$ cat src/rtl/mem_access_unit_pkg.sv
// Shared CPU package: load/store size encodings, access FSM states
// and the access legality check.
package mem_access_unit_pkg;

    localparam logic [2:0] F3_B  = 3'b000;
    localparam logic [2:0] F3_H  = 3'b001;
    localparam logic [2:0] F3_W  = 3'b010;
    localparam logic [2:0] F3_BU = 3'b100;
    localparam logic [2:0] F3_HU = 3'b101;

    typedef enum logic [2:0] {
        ST_IDLE,
        ST_RD,
        ST_MERGE,
        ST_WR,
        ST_DONE
    } state_t;

    // Misalignment, unsigned stores and unused encodings are all errors.
    function automatic logic access_err(
        input logic       we,
        input logic [2:0] f3,
        input logic [1:0] lane
    );
        logic e;
        e = 1'b0;
        case (f3)
            F3_B:    e = 1'b0;
            F3_H:    e = lane[0];
            F3_W:    e = (lane != 2'b00);
            F3_BU:   e = we;
            F3_HU:   e = we | lane[0];
            default: e = 1'b1;
        endcase
        return e;
    endfunction

endpackage

$ cat src/rtl/mem_access_unit_lane_align.sv
// Byte/half lane handling: store merge into a read word and
// load extraction with sign or zero extension.
module lane_align
    import mem_access_unit_pkg::*;
(
    input  logic [2:0]  i_funct3,
    input  logic [1:0]  i_lane,
    input  logic [31:0] i_word,
    input  logic [31:0] i_wdata,
    output logic [31:0] o_merged,
    output logic [31:0] o_load
);

    logic [7:0]  w_byte;
    logic [15:0] w_half;

    always_comb begin
        w_byte = i_word[{i_lane, 3'b000} +: 8];
        w_half = i_lane[1] ? i_word[31:16] : i_word[15:0];
    end

    always_comb begin
        o_merged = i_word;
        case (i_funct3)
            F3_B: o_merged[{i_lane, 3'b000} +: 8] = i_wdata[7:0];
            F3_H: begin
                if (i_lane[1])
                    o_merged[31:16] = i_wdata[15:0];
                else
                    o_merged[15:0] = i_wdata[15:0];
            end
            default: o_merged = i_word;
        endcase
    end

    always_comb begin
        o_load = i_word;
        case (i_funct3)
            F3_B:    o_load = {{24{w_byte[7]}}, w_byte};
            F3_BU:   o_load = {24'h000000, w_byte};
            F3_H:    o_load = {{16{w_half[15]}}, w_half};
            F3_HU:   o_load = {16'h0000, w_half};
            default: o_load = i_word;
        endcase
    end

endmodule

$ cat src/rtl/mem_access_unit.sv
// Load/store unit for a word-only memory: sub-word stores are done
// as read-modify-write, loads are lane-selected and extended.
module mem_access_unit
    import mem_access_unit_pkg::*;
#(
    parameter int ADDR_W = 10
) (
    input  logic              clk,
    input  logic              rst,
    input  logic              req,
    input  logic              we,
    input  logic [2:0]        funct3,
    input  logic [31:0]       addr,
    input  logic [31:0]       wdata,
    output logic              busy,
    output logic              done,
    output logic              err,
    output logic [31:0]       rdata,
    output logic [ADDR_W-1:0] mem_addr,
    input  logic [31:0]       mem_rdata,
    output logic [31:0]       mem_wdata,
    output logic              mem_we
);

    state_t      r_state;
    state_t      w_next;
    logic [31:0] r_addr;
    logic        r_we;
    logic [2:0]  r_funct3;
    logic [31:0] r_wdata;
    logic        r_err;
    logic [31:0] r_rdata;
    logic        w_err_in;
    logic [31:0] w_merged;
    logic [31:0] w_load;

    assign w_err_in = access_err(we, funct3, addr[1:0]);

    lane_align u_lane_align (
        .i_funct3 (r_funct3),
        .i_lane   (r_addr[1:0]),
        .i_word   (mem_rdata),
        .i_wdata  (r_wdata),
        .o_merged (w_merged),
        .o_load   (w_load)
    );

    always_comb begin
        w_next = r_state;
        case (r_state)
            ST_IDLE: begin
                if (req) begin
                    if (w_err_in)
                        w_next = ST_DONE;
                    else if (we && funct3 == F3_W)
                        w_next = ST_WR;
                    else
                        w_next = ST_RD;
                end
            end
            ST_RD:    w_next = ST_MERGE;
            ST_MERGE: w_next = r_we ? ST_WR : ST_DONE;
            ST_WR:    w_next = ST_DONE;
            ST_DONE:  w_next = ST_IDLE;
            default:  w_next = ST_IDLE;
        endcase
    end

    always_ff @(posedge clk or posedge rst) begin
        if (rst) begin
            r_state  <= ST_IDLE;
            r_addr   <= '0;
            r_we     <= 1'b0;
            r_funct3 <= '0;
            r_wdata  <= '0;
            r_err    <= 1'b0;
            r_rdata  <= '0;
        end else begin
            r_state <= w_next;
            if (r_state == ST_IDLE && req) begin
                r_addr   <= addr;
                r_we     <= we;
                r_funct3 <= funct3;
                r_wdata  <= wdata;
                r_err    <= w_err_in;
            end
            // Store path reuses r_wdata to hold the merged word for WR.
            if (r_state == ST_MERGE) begin
                if (r_we)
                    r_wdata <= w_merged;
                else
                    r_rdata <= w_load;
            end
        end
    end

    assign busy      = (r_state != ST_IDLE);
    assign done      = (r_state == ST_DONE);
    assign err       = done & r_err;
    assign rdata     = r_rdata;
    assign mem_addr  = r_addr[ADDR_W+1:2];
    assign mem_wdata = r_wdata;
    assign mem_we    = (r_state == ST_WR) & ~rst;

endmodule

$ cat config.mk
export PLATFORM = asap7
export DESIGN_NAME = mem_access_unit
export DESIGN_NICKNAME = d
export VERILOG_FILES = /design/src/rtl/mem_access_unit_pkg.sv /design/src/rtl/mem_access_unit_lane_align.sv /design/src/rtl/mem_access_unit.sv
export SDC_FILE = /design/constraint.sdc
export NUM_CORES = 1
export LEC_CHECK = 0
export ABC_AREA = 0
export BUFFER_PORTS_ARGS = -buffer_cell BUFx2_ASAP7_75t_R
export CAP_MARGIN = 20
export CELL_PAD_IN_SITES_DETAIL_PLACEMENT = 0
export CELL_PAD_IN_SITES_GLOBAL_PLACEMENT = 2
export CORE_MARGIN = 1
export CORE_UTILIZATION = 33
export CORNER = BC
export DETAILED_ROUTE_END_ITERATION = 10
export PLACE_DENSITY = 0.79
export SLEW_MARGIN = 30
export SYNTH_ARGS = -nofsm -noshare
export SYNTH_HDL_FRONTEND = slang
export SYNTH_SLANG_ARGS = --single-unit
$ cat constraint.sdc
# times in ps, capacitances in fF
create_clock -name clk -period 250 [get_ports clk]
set_clock_uncertainty 15 [all_clocks]
set_input_delay 37.5 -clock clk [delete_from_list [all_inputs] [get_ports clk]]
set_output_delay 37.5 -clock clk [all_outputs]
set_load 1 [all_outputs]
# --- After elaboration in Yosys (flattened, before gate mapping) ---
# Index checks and enable logic that the tools add are counted.
classes:
  n_lt_le_gt_ge: 0
  addsub: 1
  bitwise: 5
  n_eq_ne: 13
  shift: 3
  div: 0
  mul: 0
  n_reduce_logical: 8
  mux: 15
op_table:
  columns: ["cell", "count"]
  rows:
  - ["32-bit one-hot mux with 4 select lines", 1]
  - ["32-bit two-way mux", 3]
  - ["32-bit one-hot mux with 2 select lines", 1]
  - ["16-bit two-way mux", 3]
  - ["32-bit bitwise mux", 1]
  - ["8-bit by 7-bit variable shift with 32-bit output (first input constant)", 1]
  - ["32-bit by 6-bit indexed part select with 8-bit output", 1]
  - ["8-bit by 7-bit indexed part select with 32-bit output", 1]
  - ["3-bit == test (second input constant)", 5]
  - ["3-bit one-hot mux with 4 select lines", 1]
  - ["3-bit by 1-bit == test with 1-bit output (second input constant)", 3]
  - ["3-bit by 2-bit == test with 1-bit output (second input constant)", 3]
  - ["3-bit zero test", 3]
  - ["3-bit two-way mux", 3]
  - ["5-bit negator with 7-bit output", 1]
  - ["1-bit one-hot mux with 5 select lines", 1]
  - ["4-bit != test (second input constant)", 1]
  - ["3-bit nonzero test", 1]
  - ["1-bit AND", 2]
  - ["1-bit logical AND", 2]
  - ["2-bit two-way mux", 1]
  - ["2-bit != test (second input constant)", 1]
  - ["1-bit inverter", 2]
  - ["2-bit AND reduction", 1]
  - ["other kinds (2)", 2]
word_totals:
  latch_bits: 0
  register_bits: 84
  memories: 0
  output_inout_bits: 78
  ram_bits: 0
  romBits: 0
  word_cells: 53

# --- Logic depth before layout (Yosys ltp) ---
# Gate-level depths: netlist (run 1).
logic_depth:
  word_depth: 6
  mapped_depth: 8
  mapped_depth_nobuf: 5

# --- Modules after synthesis ---
# From an unflattened synthesis (run 1), not the netlist that was laid out.
unflattened:
  cells_unflattened: 644
  area_unflattened_um2: 82.012
modules_own_cells:
  columns: ["mod", "area_per_inst_um2", "cells_each", "instances", "seq_area_each_um2"]
  rows:
  - ["mem_access_unit", 63.131, 461, 1, 31.843]
  - ["lane_align", 18.881, 183, 1, 0.000]

# --- Least setup slack after synthesis (run 1) ---
# OpenSTA, ideal clock, no wires.
synth_path:
  path_kind: "reg-to-reg"
  start: "register r_state[0]"
  end: "register r_wdata[7] (netlist: mem_wdata[7])"
  slack_ps: 34.9
  path_stages_with_launch: 7
  period_less_slack_ps: 215.1
  arrival_ps: 184.5
  cell_sequence: "DFFASRHQNx1 > INVx1 > OR4x1 > BUFx3 > OR3x1 > AND2x2 > AOI22x1"
synth_between:
  elab_chain_cells: 5
  elab_cells_between_ends: 7
synth_rtl:
  columns: ["element", "line", "text"]
  rows:
  - ["start: declaration", "mem_access_unit.sv:25", "state_t r_state;"]
  - ["start signal: assignment", "mem_access_unit.sv:79", "r_state <= w_next;"]
  - ["3-bit zero test", "mem_access_unit.sv:80", "if (r_state == ST_IDLE && req) begin"]
  - ["1-bit logical AND", "mem_access_unit.sv:80", null]
  - ["32-bit two-way mux", "mem_access_unit.sv:80", null]
  - ["32-bit two-way mux", "mem_access_unit.sv:89", "if (r_we)"]
  - ["32-bit two-way mux", "mem_access_unit.sv:88", "if (r_state == ST_MERGE) begin"]
  - ["end signal: assignment", "mem_access_unit.sv:84", "r_wdata <= wdata;"]
  - ["end signal: assignment", "mem_access_unit.sv:90", "r_wdata <= w_merged;"]
  - ["end: declaration", "mem_access_unit.sv:30", "logic [31:0] r_wdata;"]
# Several ways; a longest one is shown, not always the timed one.
# A chain may end at the register's enable or synchronous reset.

# --- Worst setup path in the final report (run 1) ---
layout_path:
  start: "register r_addr[0]"
  end: "register r_wdata[1] (netlist: mem_wdata[1])"
layout_between:
  elab_chain_cells: 6
  elab_cells_between_ends: 7
layout_rtl:
  columns: ["element", "line", "text"]
  rows:
  - ["start: declaration", "mem_access_unit.sv:27", "logic [31:0] r_addr;"]
  - ["start signal: assignment", "mem_access_unit.sv:81", "r_addr <= addr;"]
  - ["5-bit negator with 7-bit output (*)", "mem_access_unit_lane_align.sv:25", "F3_B: o_merged[{i_lane, 3'b000} +: 8] = i_wdata[7:0];"]
  - ["8-bit by 7-bit indexed part select with 32-bit output or 8-bit by 7-bit variable shift with 32-bit output (tied branches)", "mem_access_unit_lane_align.sv:25", null]
  - ["32-bit bitwise mux (*)", "mem_access_unit_lane_align.sv:25", null]
  - ["32-bit one-hot mux with 2 select lines (*)", "mem_access_unit_lane_align.sv:24", "case (i_funct3)"]
  - ["32-bit two-way mux (*)", "mem_access_unit.sv:89", null]
  - ["32-bit two-way mux (*)", "mem_access_unit.sv:88", null]
# Every way passes the cells marked *; elsewhere a longest branch is shown, timed or not.

==> results of run 1 <==
[cells in the final DEF, fill, tap and decap left out, types with 20 or more instances in the layout]
cell type,instances
BUFx2,247
INVx1,113
DFFASRHQNx1,84
TIEHIx1,84
AO21x1,48
NAND2x1,41
OA21x2,39
AOI22x1,27
AO32x1,20
BUFx3,20
[area by class of cell]
cell class	instances	area (um^2)	area share
clock buffer	13	1.31	0.0128
tap	112	3.27	0.0318
sequential	84	31.8	0.310
clock inverter	3	0.262	0.00256
timing repair buffer	268	20.1	0.196
multi-input combinational	343	37.1	0.361
inverter	116	5.12	0.0499
tie	84	3.67	0.0358
[cells by family (layout without fill, tap and decap cells)]
| logic type | count (synthesis) | count (layout) | synth area share |
|---|---|---|---|
| AO/OA/AOI/OAI | 221 | 221 | 0.333 |
| buffers and inverters | 167 | 400 | 0.121 |
| flip-flops | 84 | 84 | 0.406 |
| other | 1 | 84 | 0.000557 |
| AND/OR/NAND/NOR | 122 | 122 | 0.139 |
[power by group through the flow]
stage                     clock network [mW]  logic, mW  registers, mW
after floorplan                            0       1.45           1.07
after global placement                     0       1.81           1.10
after CTS                              0.312       1.87           1.09
after global routing                   0.327       1.95           1.10
final                                  0.307       1.86           1.08
after detailed placement                   0       1.82           1.10
[critical path, cell delays in order (launching register included)]
cell and delay, ps:
DFFASRHQNx1 62, BUFx3 26, AND5x1 39, OR3x1 29
OAI22x1 12, BUFx2 17, AOI21x1 9, BUFx2 15
[metrics by stage]
stage	hold slack [ps]	area, um^2	worst slack, ps
floorplan	21.9	82.1	34.9
global placement	23.4	95.0	27.2
detailed placement	23.3	95.0	26.5
CTS	0.277	103	14.0
global route	0.563	103	5.01
finish	2.90	103	11.7
[state kept, by name (all words and copies together), names as in the netlist]
name       cells
mem_wdata     32
rdata         32
r_err          1
r_funct3       3
r_we           1
r_addr        12
r_state        3
[layer usage]
layer,share of wire,GRT usage,up-vias
M3,0.49,0.187,461
M1,-,-,2577
M6,0,0,0
M7,0,0,-
M4,0.085,0.0243,104
M5,0.044,0.0312,0
M2,0.38,0.202,3807
[path summary, 6_finish.rpt]
kind / end
setup / recovery: mem_wdata[1]
hold / removal: mem_wdata[2]
setup reg to reg: mem_wdata[1]
hold reg to reg: rdata[5]
max in group asynchronous: rdata[20]
min in group asynchronous: r_state[1]
==> impl_metrics.yaml, run 1 <==
synth:
  syn_area_per_cell_um2: 0.132
  postSynth.asyncResetShare: 1.00
  synth.most_common_cell: "INVx1"
  yosys_warnings: 1
  synth-seq-cells: 84
  seq_area_frac_synth: 0.406
  synth_flop_cell: "DFFASRHQNx1"
  synth_cells: 595
  synth_commonest_cells: "INVx1 (114), DFFASRHQNx1 (84), AO21x1 (48)"
  syn-cell-area_um2: 78.5
  synth.distinct_cells: 34
  netlist.area_leader.share: 0.406
  ys_top_cells_by_area: "DFFASRHQNx1 (41%), INVx1 (6.4%), AO21x1 (5.4%), OA21x2 (5.1%), AOI22x1 (5.0%)"
  synth_top_area_cell: "DFFASRHQNx1"
finish:
  num-fill-cells: 1279
  areaGrowthSynthToFinish_pct: 30.8
  insertedDiodeCount: 0
  drive_above_1_share: 0.428
  nNetsFinal: 1009
  finish.utilization: 0.441
  final_cells: 1023
route:
  drt_wl_total_um: 2290
  vias: 6949
  wl_per_cell_um: 2.24
  routed_via_density: 6.79
  m2_length_um: 867
  drtPass1Iterations: 4
  drt_iter0_drc: 178
  route.m3.wl_um: 1120
  wl_m4_um: 194
  ant_nets: 0
  drcViolationCount: 0
place:
  io_buffers: 160
  gp_congestion: 0.570
  dp_hpwl_um: 1790
  dpl.cell_count: 923
clock_tree:
  cts_max_path_buffers: 2
  cts.root.buffer_cell: "BUFx4"
  cts_resized: 0
  cts_hold_buffers: 83
  cts_tree: "built"
  cts_buffers: 9
  cts_max_level: 3
  clock_latency_ps: 49
  post-cts-setup-buffers: 0
  path_clk_slew_ps: 20
  clock-sinks: 84
global_routing:
  grt_max_degree: 54
  grt_pass1_vias: 6615
  grt_usage: 0.0911
  grt_pass1_wl_um: 3490
  grt_overflow_total: 0
setup_path:
  worstPathMaxFanout: 8
  cp.arrival_ps: 259
  rr_startpoint: "r_addr[0]"
  worstSetupPathType: "flip-flop to flip-flop"
  startpoint_type: "flip-flop"
  worstPathRequired_ps: 271
  critPathLaunch: "r_addr[0]"
  rrSetupSlack_ps: 12
  crit_path_end_kind: "flip-flop"
  rr_worst_depth: 7
timing:
  post-route-min-period_ps: 238
  period_share: 0.953
  relSlewSlack: 0.704
  hold_viol_final: 0
  fmax_mhz: 4200
  worstMarginPinSlew_ps: 94.7
  rsz0062_at_grt: "no"
  fin_setup_tns_ps: 0
  slew_viol_final: 0
  setup_viol: 0
power_and_ir_drop:
  intPower_mw: 1.90
  p_comb_frac: 0.572
  swShare: 0.415
  peakVddDrop_mv: 6.98
  switchingPower_mw: 1.35
  seqPwrFrac: 0.333
  p_per_area_nw_per_um2: 31700
  power.leakage_nw: 50.9
  p_clk_frac: 0.094
  p_total_mw: 3.25
worst_hold_path:
  hold_start: "mem_rdata[2]"
  holdCritPathClass: "input pin to flip-flop"
  holdPathStages: 3
die:
  die_y_um: 17.4
  die_area_um2: 303
  rows: 56
  die_w_um: 17.4
  core_region_area_um2: 233
  ioPinCount: 181
  start_util: 0.337
run_status:
  status: "finished, final reports clean"
flow_run:
  cap_viol_max_count: 0
Power figures use the tool's default switching activity.
==> run 2: changes to the inputs <==
CORE_MARGIN = 1.5   (was 1)
RECOVER_POWER = 50   (was unset)
==> run 2 against run 1 <==
Compared with the run above:
- setup slack got worse by 4.3 ps
- wire length is 4.5% higher
- utilization increased by 0.082 points
- final area increased by 0.18%
- clock power grew 3%
- first-iteration DRC count shrank 3.4%
- sequential cell count is the same
- largest power group unchanged
- highest routed layer is now M6
==> impl_metrics.yaml, run 2 (synthesis gave the netlist of run 1 again) <==
run_status:
  status: "finished, final reports clean"
clock_tree:
  cts_resized: 0
  cts_max_level: 3
  cts_max_path_buffers: 2
  cts.root.buffer_cell: "BUFx4"
  clock_latency_ps: 48
  cts_tree: "built"
  cts_buffers: 9
  path_clk_slew_ps: 18
  clock-sinks: 84
power_and_ir_drop:
  p_total_mw: 3.27
  swShare: 0.415
  intPower_mw: 1.92
  p_per_area_nw_per_um2: 31800
  p_comb_frac: 0.569
  power.leakage_nw: 51.1
  switchingPower_mw: 1.36
  p_clk_frac: 0.096
  peakVddDrop_mv: 7.06
  seqPwrFrac: 0.335
timing:
  fin_ws_ps: 7.37
  slew_viol_final: 0
  fin_setup_tns_ps: 0
  rsz0062_at_grt: "no"
  hold_viol_final: 0
  post-route-min-period_ps: 243
  fmax_mhz: 4120
  period_share: 0.971
  worstMarginPinSlew_ps: 160
  setup_viol: 0
  relSlewSlack: 0.499
route:
  route.m3.wl_um: 1200
  vias: 7065
  wl_m4_um: 188
  routed_via_density: 6.89
  ant_nets: 0
  drcViolationCount: 0
  drtPass1Iterations: 6
  wl_per_cell_um: 2.33
  m2_length_um: 896
  top_layer: "M6"
  drt_wl_total_um: 2390
  drt_iter0_drc: 172
finish:
  insertedDiodeCount: 0
  finish.utilization: 0.442
  mostFrequentLayoutCells: "BUFx2 (250), INVx1 (114), DFFASRHQNx1 (84), TIEHIx1 (84), AO21x1 (48)"
  nNetsFinal: 1012
  drive_above_1_share: 0.429
  areaGrowthSynthToFinish_pct: 31.1
  num-fill-cells: 1296
  mostFrequentLayoutCell: "BUFx2"
  postLayoutCellArea_um2: 103
die:
  ioPinCount: 181
  core_region_area_um2: 233
  die_w_um: 18.4
  start_util: 0.337
  die_y_um: 18.4
  die_area_um2: 339
  rows: 56
global_routing:
  grt_overflow_total: 0
  grt_usage: 0.0833
  grt_pass1_wl_um: 3600
  grt_max_degree: 32
  grt_pass1_vias: 6548
setup_path:
  slowest_delay_ps: 54
  startpoint_type: "flip-flop"
  slowest_stage: "DFFASRHQNx1"
  path_common_cell: "BUFx2"
  worstPathMaxFanout: 17
  worstSetupPathType: "flip-flop to flip-flop"
  worstPathRequired_ps: 270
  crit_path_end_kind: "flip-flop"
  path_cells: "BUFx3, AND5x1, OR3x1, OAI22x1, BUFx2, AOI21x1, BUFx2"
  cp.arrival_ps: 263
place:
  placed_cell_area_um2: 95.2
  dp_hpwl_um: 1900
  gp_congestion: 0.549
  io_buffers: 160
  place_ws_ps: 16.4
flow_run:
  cap_viol_max_count: 0
worst_hold_path:
  holdCritPathClass: "input pin to flip-flop"
run 2: cell count changes in the layout (fill, tap and decap cells not counted), sizes merged:
| cell | previous run | this run |
|---|---|---|
| BUF | 281 | 284 |
run 2: repair_timing:
item	4_1_cts	5_1_grt
hold buffers	78	6
setup buffers	0	0
hold endpoints to repair	88	9
run 2: layout make-up:
type | instances | area (um^2) | share of cell area
tie | 84 | 3.67 | 0.0357
timing repair buffer | 271 | 20.3 | 0.197
clock buffer | 13 | 1.37 | 0.0133
inverter | 116 | 5.10 | 0.0496
multi-input combinational | 343 | 37.1 | 0.360
tap | 112 | 3.27 | 0.0318
sequential | 84 | 31.8 | 0.310
clock inverter | 3 | 0.248 | 0.00241
run 2: layer usage:
layer / vias up / global-route usage
M2: 3931 / 0.183
M6: 0 / 0
M5: 2 / 0.0276
M3: 446 / 0.171
M7: - / 0
M1: 2583 / -
M4: 103 / 0.0252
run 2: critical path: cells and delay by family, from the launching register on:
family / cells / cell delay [ps]
AO/OA/AOI/OAI: 2 / 20
buffers and inverters: 3 / 64
flip-flops: 1 / 54
AND/OR/NAND/NOR: 2 / 73
run 2: path summary, 6_finish.rpt:
check,endpoint,slack [ps],cells after the start,from
setup / recovery,mem_wdata[4],7,7,r_addr[0]
hold / removal,rdata[13],3,4,mem_rdata[13]
setup reg to reg,mem_wdata[4],7,7,r_addr[0]
hold reg to reg,rdata[0],23,1,rdata[0]
max in group asynchronous,rdata[5],83,5,rst
min in group asynchronous,r_addr[5],35,4,rst
run 2: through the flow:
step	cells	hold WS [ps]
floorplan	678	21.9
global placement	926	23.3
detailed placement	926	23.3
CTS	1020	0.0135
global route	1026	0.500
finish	1026	2.90
run 2: power by group through the flow:
stage,registers (mW),logic (mW),clock network [mW]
finish,1.10,1.86,0.315
global route,1.11,1.96,0.337
CTS,1.10,1.87,0.321
detailed placement,1.11,1.83,0
global placement,1.11,1.81,0
floorplan,1.07,1.45,0
==> run 3: changes to the inputs <==
CELL_PAD_IN_SITES_DETAIL_PLACEMENT = 1   (was 0)
CELL_PAD_IN_SITES_GLOBAL_PLACEMENT = 1   (was 2)
CORE_UTILIZATION = 41   (was 33)
PLACE_DENSITY = 0.8   (was 0.79)
==> run 3 against run 2 <==
Compared with the run above:
- cell count is 1.8% lower
- combinational power hardly changed
- wire length is 5.4% higher
- hold slack worse by 0.76 ps
- register-to-register slack better by 2 ps
- critical endpoint is now mem_wdata[1]
- sequential share of layout area is 0.13 points higher
- via count is 0.99% higher
- utilization is 11 points higher
- non-clock buffer count is 4 lower
==> impl_metrics.yaml, run 3 (synthesis gave the netlist of run 1 again) <==
timing:
  fin_ws_ps: 9.68
  period_share: 0.961
  holdWs_ps: 2.14
  post-route-min-period_ps: 240
  setup_viol: 0
  fin_setup_tns_ps: 0
  worstMarginPinSlew_ps: 234
  fmax_mhz: 4160
  relSlewSlack: 0.270
  rsz0062_at_grt: "no"
  slew_viol_final: 0
  hold_viol_final: 0
route:
  wl_per_cell_um: 2.50
  vias: 7135
  drt_iter0_drc: 202
  drcViolationCount: 0
  ant_nets: 0
  m2_length_um: 808
  route.m3.wl_um: 1300
  routed_via_density: 7.08
  wl_m4_um: 285
  drt_wl_total_um: 2520
  drtPass1Iterations: 4
setup_path:
  startpoint_type: "flip-flop"
  crit_path_end_kind: "flip-flop"
  rr_worst_depth: 6
  cp.arrival_ps: 262
  worstSetupPathType: "flip-flop to flip-flop"
  worstPathRequired_ps: 272
  worstPathMaxFanout: 8
clock_tree:
  path_clk_slew_ps: 21
  clock-sinks: 84
  cts.root.buffer_cell: "BUFx4"
  cts_buffers: 9
  cts_tree: "built"
  clock_latency_ps: 49
  cts_max_level: 3
  cts_max_path_buffers: 2
power_and_ir_drop:
  power.leakage_nw: 51.2
  peakVddDrop_mv: 6.65
  p_per_area_nw_per_um2: 32600
run_status:
  status: "finished, final reports clean"
die:
  die_w_um: 16.8
  die_y_um: 16.8
  die_area_um2: 283
  start_util: 0.422
  core_region_area_um2: 186
  ioPinCount: 181
  rows: 50
place:
  place_ws_ps: 22.5
  gp_congestion: 0.586
  placed_cell_area_um2: 94.8
  dp_hpwl_um: 1890
  io_buffers: 160
finish:
  multiInputGateArea_um2: 37.1
  seqCellArea_um2: 31.8
  nNetsFinal: 1008
  drive_above_1_share: 0.425
  areaGrowthSynthToFinish_pct: 30.5
  num-fill-cells: 1421
  mostFrequentLayoutCells: "BUFx2 (246), INVx1 (114), DFFASRHQNx1 (84), TIEHIx1 (84), AO21x1 (48)"
  insertedDiodeCount: 0
  postLayoutCellArea_um2: 102
  mostFrequentLayoutCell: "BUFx2"
flow_run:
  cap_viol_max_count: 0
global_routing:
  grt_max_degree: 36
  grt_usage: 0.106
  grt_pass1_wl_um: 3770
  grt_overflow_total: 0
  grt_pass1_vias: 6877
worst_hold_path:
  holdCritPathClass: "input pin to flip-flop"
  holdPathStages: 4
==> run 3: through the flow <==
step	std cells	total power, mW	utilization
2_1_floorplan	678	2.51	-
3_3_place_gp	912	2.90	0.510
3_5_place_dp	912	2.94	0.510
4_1_cts	1000	3.34	0.549
5_1_grt	1008	3.46	0.551
6_report	1008	3.34	0.551
==> run 3: layout make-up <==
type / instances / area share
timing repair buffer: 267 / 0.195
clock buffer: 14 / 0.0182
tap: 100 / 0.0285
multi-input combinational: 343 / 0.362
sequential: 84 / 0.311
tie: 84 / 0.0359
inverter: 116 / 0.0498
==> run 3: worst max-delay path: stages (launching register included) <==
cell         delay [ps]
DFFASRHQNx1          53
INVx1                18
OR4x2                46
OR3x1                39
AND2x2               27
AOI21x1              11
BUFx2                15
==> run 3: path summary, 6_finish.rpt <==
kind | slack (ps) | start | endpoint
max | 10 | r_state[0] | mem_wdata[1]
min | 2 | wdata[17] | mem_wdata[17]
max reg2reg | 10 | r_state[0] | mem_wdata[1]
min reg2reg | 24 | rdata[2] | rdata[2]
max in group asynchronous | 88 | rst | rdata[0]
min in group asynchronous | 36 | rst | mem_wdata[23]
==> run 3: where the power goes <==
group,switching [mW],internal (mW)
clock,0.170,0.189
sequential,0.204,0.886
combinational,0.998,0.892
total,1.37,1.97
==> run 3: routing by layer <==
metal / share of wire / vias up / GRT usage
M1: - / 2573 / -
M2: 0.32 / 3911 / 0.208
M3: 0.52 / 543 / 0.229
M4: 0.11 / 108 / 0.0377
M5: 0.049 / 0 / 0.0383
M6: 0 / 0 / 0
M7: 0 / - / 0
==> run 3: what timing repair did <==
action | CTS | global route
setup buffers | 0 | 0
resized for setup | 0 | 1
hold buffers | 74 | 8
endpoints found under the hold margin | 63 | 8
setup endpoints to repair | 0 | 2
